<file path="src/rtl/c17_locked_reg.sv">
`timescale 1ns/1ps
// Logic-locked ISCAS-85 c17 core (key 111 unlocks) between input and output register stages.
// Latency 2 edges (1 when REGISTER_INPUTS=0); no backpressure, one vector accepted every cycle.
module c17_locked_reg #(
    parameter int unsigned REGISTER_INPUTS = 1
) (
    input  logic clk,
    input  logic rst_n,
    input  logic N1,
    input  logic N2,
    input  logic N3,
    input  logic N6,
    input  logic N7,
    input  logic keyinput24,
    input  logic keyinput25,
    input  logic keyinput26,
    output logic N22,
    output logic N23
);

    logic [7:0] in_raw;
    logic [7:0] stg;

    assign in_raw = {N1, N2, N3, N6, N7, keyinput24, keyinput25, keyinput26};

    generate
        if (REGISTER_INPUTS != 0) begin : g_in_reg
            logic [7:0] in_q;
            always_ff @(posedge clk or negedge rst_n) begin
                if (!rst_n) begin
                    in_q <= 8'd0;
                end else begin
                    in_q <= in_raw;
                end
            end
            assign stg = in_q;
        end else begin : g_in_comb
            assign stg = in_raw;
        end
    endgenerate

    logic s_n1, s_n2, s_n3, s_n6, s_n7, s_k24, s_k25, s_k26;
    logic n10, n11, k11, n16, k16, n19, k19;
    logic [1:0] out_d;
    logic [1:0] out_q;

    assign {s_n1, s_n2, s_n3, s_n6, s_n7, s_k24, s_k25, s_k26} = stg;

    // A key bit of 1 passes its net through; 0 inverts it.
    assign n10 = ~(s_n1 & s_n3);
    assign n11 = ~(s_n3 & s_n6);
    assign k11 = ~(n11 ^ s_k24);
    assign n16 = ~(s_n2 & k11);
    assign k16 = ~(n16 ^ s_k25);
    assign n19 = ~(k11 & s_n7);
    assign k19 = ~(n19 ^ s_k26);

    assign out_d = {~(n10 & k16), ~(k16 & k19)};

    always_ff @(posedge clk or negedge rst_n) begin
        if (!rst_n) begin
            out_q <= 2'b00;
        end else begin
            out_q <= out_d;
        end
    end

    assign N22 = out_q[1];
    assign N23 = out_q[0];

endmodule

</file>
<file path="config.mk">
export PLATFORM = asap7
export DESIGN_NAME = c17_locked_reg
export DESIGN_NICKNAME = d
export VERILOG_FILES = /design/src/rtl/c17_locked_reg.sv
export SDC_FILE = /design/constraint.sdc
export NUM_CORES = 1
export LEC_CHECK = 0
export BUFFER_PORTS_ARGS = -buffer_cell BUFx2_ASAP7_75t_R
export CORE_MARGIN = 3
export CORE_UTILIZATION = 30
export CORNER = BC
export CTS_CLUSTER_DIAMETER = 50
export DETAILED_ROUTE_END_ITERATION = 6
export GPL_TIMING_DRIVEN = 0
export PLACE_DENSITY = 0.48
export SYNTH_ARGS = -nofsm -noshare
export SYNTH_HDL_FRONTEND = slang
export SYNTH_SLANG_ARGS = --single-unit
</file>
<file path="constraint.sdc">
# times in ps, capacitances in fF
create_clock -name clk -period 180 [get_ports clk]
set_clock_uncertainty 5 [all_clocks]
set_input_delay 36 -clock clk [delete_from_list [all_inputs] [get_ports clk]]
set_output_delay 36 -clock clk [all_outputs]
set_load 2 [all_outputs]
</file>
==> results.cfg, run 1 <==
[critical_path]
path_class = reg2reg
cp-end-kind = register
start_kind = register
arrival_ps = 161
cp_slowest_stage_delay_ps = 59
path_cells = XOR2x1 > AND5x1 > AOI21x1 > AND3x2
cpLargestDelayFamily = flip-flops
worst-path-buf-inv = 0
critPathLaunch = g_in_reg.in_q[1]
timing.rr.start = g_in_reg.in_q[1]
cp_slowest_cell = DFFASRHQNx1
crit_fanout = 5
cp_data_required_time_ps = 191

[sta]
period_needed_ps = 150
maxSlewHeadroom_pct = 86.2
finalCritPeriodShare_pct = 83.4
rsz0062_at_grt = false
fin_setup_tns_ps = 0
hold_violations = 0
worst_pin_slew_ps = 44.1
drv_slew = 0
setup_violations = 0
fmax_mhz = 6660

[route]
drc = 0
antenna_left = 0
vias = 374
viasPerCell = 4.07
drt-total-wl_um = 107
firstDrtPassIters = 3
drt_iter0_drc = 19
wl_per_cell_um = 1.16

[clock_tree]
cts_buffers = 3
root_buffer = BUFx2
clk_path_buf_depth = 2
cts_resized = 0
cts.sinks = 10
clk_latency_ps = 29
cts_tree = built
clk_pin_slew_worst_paths_ps = 14
h-tree-depth = 1

[grt]
grt_overflow_total = 0
grt_pass1_vias = 428
grt_max_degree = 11
grt_pass1_wl_um = 176
grt.total_usage_pct = 1.39

[power]
ir_drop_uv = 3430
leakagePower_nw = 3.63
p_per_area_nw_per_um2 = 20700

[cells_and_area]
multiInputGateArea_um2 = 1.49
nets = 73
final_common_cell = BUFx2
finalNonFillerCells = 92
drive_gt1_share_pct = 43.5
layout_common_cells = BUFx2, DFFASRHQNx1, TIEHIx1
antennaDiodeCount = 0
fill_cells = 107
syn2layout_area_growth_pct = 56.3
seqCellArea_um2 = 3.79

[placement]
place.gp.congestion = 0.450
hpwlAfterDp_um = 94.3
dp_cells = 79
numPortBuffers = 11

[synth]
ys_ff_latch = 10
syn_area_um2 = 5.54
seq_area_frac_synth_pct = 68.4
synth_fa_ha_area_share_pct = 0
synth_comb_area_leader = simple AND/OR/NAND/NOR gates
synthCells = 29
synthXorXnorAreaFrac_pct = 6.05
avgSynthCellArea_um2 = 0.191
synth_compound_area_share_pct = 6.32
yosysWarnings = 1
synthDistinctLibCells = 15
synthSimpleGateAreaFrac_pct = 14.5

[floorplanning]
dieArea_um2 = 106
die_h_um = 10.3
io_pins = 12
fp.dieW_um = 10.3
start_util_pct = 32.1
core_area_um2 = 17.3
rows = 15

[job]
cap_violations = 0

[min_path]
hp-class = in2async

[status]
outcome = finished, final reports clean
## power by group
group          internal [mW]  switching [mW]
clock                 0.0471          0.0291
combinational         0.0142          0.0116
sequential            0.0731         0.00405
total                  0.134          0.0448
## final cells by class
class                   instances  share of cell area, %
clock buffers                   4                   4.55
inverters                       5                   2.53
well taps                      30                   10.1
tie cells                      10                   5.05
flip-flops and latches         10                   43.8
multi-input cells              13                   17.2
repair buffers                 20                   16.8
## routing by layer
metal,wire length [µm],vias up,GRT usage (%)
M6,0,0,0
M5,14,0,1.30
M2,26,199,1.68
M7,0,-,0
M4,20,10,1.92
M3,45,17,2.21
M1,-,148,-
## metrics by stage
step | instance area (µm²) | setup slack (ps) | util, % | hold WS (ps) | power, mW
floorplan | 5.93 | 35.7 | - | 14.1 | 0.0915
global placement | 7.61 | 33.2 | 44.1 | 30.1 | 0.100
detailed placement | 7.61 | 31.5 | 44.1 | 30.6 | 0.101
CTS | 8.66 | 29.2 | 50.1 | 11.1 | 0.181
global route | 8.66 | 27.5 | 50.1 | 10.6 | 0.184
finish | 8.66 | 29.9 | 50.1 | 11.2 | 0.179
## logic make-up after synthesis
kind of cell,Yosys count
flip-flops,10
AND/OR/NAND/NOR,8
buffers and inverters,5
AO/OA/AOI/OAI,3
XOR/XNOR,2
other,1
## timing repair
item,in CTS,in global routing
hold endpoints to repair,10,0
setup buffers,0,0
hold buffers,9,0
## Yosys cell counts, drive strengths merged
master	number	area [µm²]
AND3	2	0.190
AND5	1	0.117
AOI21	1	0.117
DFFASRHQN	10	3.79
INV	5	0.219
NAND2	1	0.0875
NOR2	1	0.0875
OAI21	2	0.233
OR3	1	0.102
OR4	1	0.102
OR5	1	0.117
TIEHI	1	0.0437
XNOR2	1	0.160
XOR2	1	0.175
## flip-flops by register name, summed over array words and instances (netlist names)
signal and count:
g_in_reg.in_q 8, out_q 2
## worst paths after layout
path | slack [ps] | to | depth (start not counted)
max | 30 | out_q[0] | 4
min | 11 | out_q[1] | 2
max reg2reg | 30 | out_q[0] | 4
min reg2reg | 30 | out_q[1] | 1
max in group asynchronous | 147 | out_q[0] | 2
min in group clk | 12 | g_in_reg.in_q[3] | 2
Power figures use the tool's default switching activity.
==> inputs of run 2 (changes only) <==
PLACE_DENSITY = 0.5   (was 0.48)
clock period = 132 ps   (was 180 ps; I/O delays follow)
==> run 2 against run 1 <==
  * Critical path type unchanged
  * Combinational power increased by 53%
  * Count of clock-buffer cells in the layout unchanged
  * Global-route usage is 0.13 points higher
  * Critical path depth stayed put
  * Core utilization rose by 1.5 points
  * Critical endpoint unchanged
  * Via count is 3.5% higher
  * Highest routed layer unchanged
  * Die area did not move
  * Largest power group unchanged
  * Non-clock buffer count up 3
  * The flow now finishes with violations (negative setup slack)
  * Total power rose by 39%
  * Final cell count increased by 3.3%
==> results.cfg, run 2 (synthesized netlist as in run 1, its figures left out) <==
[status]
outcome = complete, but fails checks
violations = negative setup slack

[critical_path]
crit_fanout = 3
cp_slowest_stage_delay_ps = 48
cp-end-kind = register
path_class = reg2reg
cp_slowest_cell = DFFASRHQNx1
cp_data_required_time_ps = 143
arrival_ps = 155
path_cells = OR3x2 > AND5x1 > AOI21x1 > AND3x2
start_kind = register

[placement]
hpwlAfterDp_um = 94.4
placedInstanceArea_um2 = 7.61
place.gp.congestion = 0.441
numPortBuffers = 11

[sta]
hold_slack_ps = 1.24
setup_violations = 2
setup_ws_ps = -12.1
period_needed_ps = 144
finalCritPeriodShare_pct = 109
fmax_mhz = 6940
hold_violations = 0
drv_slew = 0
rsz0062_at_grt = true
worst_pin_slew_ps = 32.1
maxSlewHeadroom_pct = 90.0

[power]
p_per_area_nw_per_um2 = 27800
p_sw_mw = 0.0624
p_seq_share_pct = 42.1
sw_frac_of_total_pct = 25.1
power.share.clock_pct = 42.0
power_frac_comb_pct = 16.0
ir_drop_uv = 4650
cell_internal_pwr_mw = 0.186
leakagePower_nw = 3.82

[floorplanning]
rows = 15
die_h_um = 10.3
dieArea_um2 = 106
io_pins = 12
start_util_pct = 32.1
fp.dieW_um = 10.3
core_area_um2 = 17.3

[clock_tree]
cts.sinks = 10
cts_tree = built
clk_latency_ps = 29
root_buffer = BUFx2
cts_resized = 0
clk_pin_slew_worst_paths_ps = 14
clk_path_buf_depth = 2
cts_buffers = 3
h-tree-depth = 1

[cells_and_area]
final_common_cell = BUFx2
layout_common_cells = BUFx2, DFFASRHQNx1, TIEHIx1
largest_reg_flops = 8
drive_gt1_share_pct = 46.2
top_regs = g_in_reg.in_q x8, out_q x2
antennaDiodeCount = 0
nets = 76
final_cell_area_um2 = 8.92
regMostFlops = g_in_reg.in_q
syn2layout_area_growth_pct = 61.1

[route]
antenna_left = 0
drt-total-wl_um = 117
dr.max_layer_used = M5
wl_per_cell_um = 1.23
wl_m2_um = 23
drt_iter0_drc = 9
dr_wl_m3_um = 55
vias = 387
firstDrtPassIters = 2
viasPerCell = 4.07
drc = 0
wl_m4_um = 28

[grt]
grt.total_usage_pct = 1.52
grt_max_degree = 11
grt_pass1_vias = 420
grt_pass1_wl_um = 190
grt_overflow_total = 0

[job]
cap_violations = 0

[min_path]
hp-class = in2async
==> run 2: cell count changes in the layout (fill, tap and decap cells not counted), sizes merged <==
cell  before  now
BUF       24   27
==> run 2: area by class of cell <==
type | count | area (µm²)
tie | 10 | 0.437
timing repair buffer | 23 | 1.72
multi-input combinational | 13 | 1.49
inverter | 5 | 0.219
sequential | 10 | 3.79
fill | 95 | 8.35
tap | 30 | 0.875
clock buffer | 4 | 0.394
==> run 2: worst paths after layout <==
path,startpoint,end,slack [ps],depth (start not counted)
max reg2reg,g_in_reg.in_q[5],out_q[0],-12,4
max,g_in_reg.in_q[5],out_q[0],-12,4
max in group asynchronous,rst_n,out_q[0],110,2
min,rst_n,out_q[1],1,2
min in group clk,keyinput25,g_in_reg.in_q[1],2,2
min reg2reg,g_in_reg.in_q[7],out_q[1],30,1
==> run 2: critical path: cells and delay by family (launching register included) <==
kind	cells	cell delay [ps]
DFF	1	48
AOI/OAI and AO/OA	1	9
and+or+nand+nor	3	69
==> run 2: power groups by stage <==
stage | clock [mW] | sequential [mW] | combinational (mW)
3_3_place_gp | 0 | 0.107 | 0.0296
4_1_cts | 0.105 | 0.104 | 0.0397
5_1_grt | 0.107 | 0.105 | 0.0419
3_5_place_dp | 0 | 0.107 | 0.0301
6_report | 0.104 | 0.104 | 0.0396
2_1_floorplan | 0 | 0.107 | 0.0180
==> run 2: routing by layer <==
| metal | GRT usage, % | up-vias |
|---|---|---|
| M7 | 0 | - |
| M6 | 0 | 0 |
| M5 | 1.12 | 0 |
| M4 | 2.26 | 11 |
| M3 | 2.74 | 24 |
| M2 | 1.62 | 198 |
| M1 | - | 154 |
==> run 2: through the flow <==
stage	setup TNS, ps	std cells	utilization (%)	setup WS (ps)	total power, mW
3_3_place_gp	-18.5	79	44.1	-13.6	0.137
4_1_cts	-16.4	95	51.6	-12.8	0.249
5_1_grt	-23.8	95	51.6	-16.9	0.254
6_report	-16.3	95	51.6	-12.1	0.248
2_1_floorplan	-13.6	38	-	-11.1	0.125
3_5_place_dp	-20.6	79	44.1	-15.7	0.137
==> run 2: repair_timing <==
| action | 4_1_cts | 5_1_grt |
|---|---|---|
| setup buffers | 3 | 0 |
| hold endpoints to repair | 18 | 0 |
| hold buffers | 9 | 0 |
| pin swaps | 5 | 2 |
| setup endpoints to repair | 2 | 2 |
| cloned | 0 | 0 |
==> inputs of run 3 (changes only) <==
CORE_AREA = 3 3 7.1 7.3   (was not set)
CORE_MARGIN = not set   (was 3)
CORE_UTILIZATION = not set   (was 30)
DIE_AREA = 0 0 10.1 10.3   (was not set)
PLACE_DENSITY = 0.55   (was 0.5)
SKIP_LAST_GASP = 1   (was not set)
==> run 3 against run 2 <==
  * The run still ends with negative setup slack unresolved
  * Total power is 16% lower
  * Critical endpoint unchanged
  * Worst hold slack improved by 1.2 ps
  * Routed wire length fell by 14%
  * Final cell count down 1.1%
  * Clock power shrank 37%
  * Maximum frequency grew 0.33%
  * Sequential share of layout area grew 0.85 points
  * Largest power group unchanged
  * Global-route usage fell by 0.11 points
  * Worst setup slack improved by 0.47 ps
  * Non-clock buffer count stayed put
  * First-iteration DRC count shrank 89%
==> results.cfg, run 3 (synthesized netlist as in run 1, its figures left out) <==
[status]
outcome = complete, but fails checks
violations = negative setup slack

[floorplanning]
rows = 15
core_area_um2 = 16.4
die_h_um = 10.3
io_pins = 12
start_util_pct = 33.8
dieArea_um2 = 104
fp.dieW_um = 10.1

[critical_path]
arrival_ps = 153
path_class = reg2reg
critPathLaunch = g_in_reg.in_q[5]
start_kind = register
timing.rr.start = g_in_reg.in_q[5]
crit_fanout = 3
cp-end-kind = register
cp_data_required_time_ps = 142

[sta]
worst_pin_slew_ps = 33.3
drv_slew = 0
fin_setup_tns_ps = -14.7
setup_ws_ps = -11.7
maxSlewHeadroom_pct = 89.6
finalCritPeriodShare_pct = 109
rsz0062_at_grt = true
period_needed_ps = 144
setup_violations = 2
hold_violations = 0
fmax_mhz = 6960
hold_slack_ps = 2.41

[grt]
grt_overflow_total = 0
grt_pass1_wl_um = 177
grt_pass1_vias = 390
grt_max_degree = 11
grt.total_usage_pct = 1.42

[cells_and_area]
fill_cells = 97
drive_gt1_share_pct = 45.3
layout_common_cells = BUFx2, DFFASRHQNx1, TIEHIx1
final_cell_area_um2 = 8.75
antennaDiodeCount = 0
top_regs = g_in_reg.in_q x8, out_q x2
nets = 76
finalNonFillerCells = 94
syn2layout_area_growth_pct = 57.9
regMostFlops = g_in_reg.in_q
fin_util_pct = 53.3
final_common_cell = BUFx2
largest_reg_flops = 8

[route]
viasPerCell = 3.98
drc = 0
drt_iter0_drc = 1
wl_per_cell_um = 1.07
drt-total-wl_um = 101
vias = 374
firstDrtPassIters = 2
antenna_left = 0

[placement]
hpwlAfterDp_um = 82.8
pre_cts_ws_ps = -14.2
placedInstanceArea_um2 = 7.61
numPortBuffers = 11
dp_cells = 79
place.gp.congestion = 0.463

[clock_tree]
clk_latency_ps = 28
clk_path_buf_depth = 2
cts.sinks = 10
cts_tree = built
cts_resized = 0
h-tree-depth = 1
clk_pin_slew_worst_paths_ps = 13
root_buffer = BUFx2
cts_buffers = 3

[power]
leakagePower_nw = 3.67
p_per_area_nw_per_um2 = 23900
ir_drop_uv = 4940
power_mw = 0.209

[min_path]
hp-class = in2async

[job]
cap_violations = 0
-- run 3: what timing repair did --
action,in CTS,in global routing
setup buffers,3,0
pin swaps,5,2
endpoints found under the setup margin,2,2
hold buffers,9,0
hold endpoints to repair,18,0
-- run 3: area by class of cell --
| cell class | instances | area, µm² | area share (%) |
|---|---|---|---|
| clock buffer | 3 | 0.219 | 2.50 |
| sequential | 10 | 3.79 | 43.3 |
| tie | 10 | 0.437 | 5.00 |
| timing repair buffer | 23 | 1.72 | 19.7 |
| tap | 30 | 0.875 | 10.0 |
| multi-input combinational | 13 | 1.49 | 17.0 |
| inverter | 5 | 0.219 | 2.50 |
-- run 3: worst paths after layout --
| path | end | slack, ps | depth (start not counted) |
|---|---|---|---|
| max | out_q[0] | -12 | 4 |
| min | out_q[1] | 2 | 2 |
| max reg2reg | out_q[0] | -12 | 4 |
| min reg2reg | out_q[1] | 30 | 1 |
| max in group asynchronous | out_q[0] | 108 | 2 |
| min in group clk | g_in_reg.in_q[5] | 3 | 2 |
-- run 3: worst max-delay path, stage by stage, from the launching register on --
cell         delay, ps
DFFASRHQNx1         48
OR3x2               30
AND5x1              18
AOI21x1              9
AND3x2              20
-- run 3: power by group --
| group | leakage [nW] | internal [mW] | total, mW | switching [mW] |
|---|---|---|---|---|
| clock | 0.130 | 0.0306 | 0.0656 | 0.0351 |
| sequential | 1.20 | 0.0998 | 0.104 | 0.00463 |
| combinational | 2.33 | 0.0219 | 0.0391 | 0.0172 |
-- run 3: layer usage --
layer | wire length (µm) | vias to the layer above | GRT usage [%]
M6 | 0 | 0 | 0
M2 | 26 | 197 | 1.99
M4 | 31 | 4 | 2.67
M7 | 0 | - | 0
M5 | 4 | 0 | 0.646
M3 | 38 | 20 | 2.01
M1 | - | 153 | -
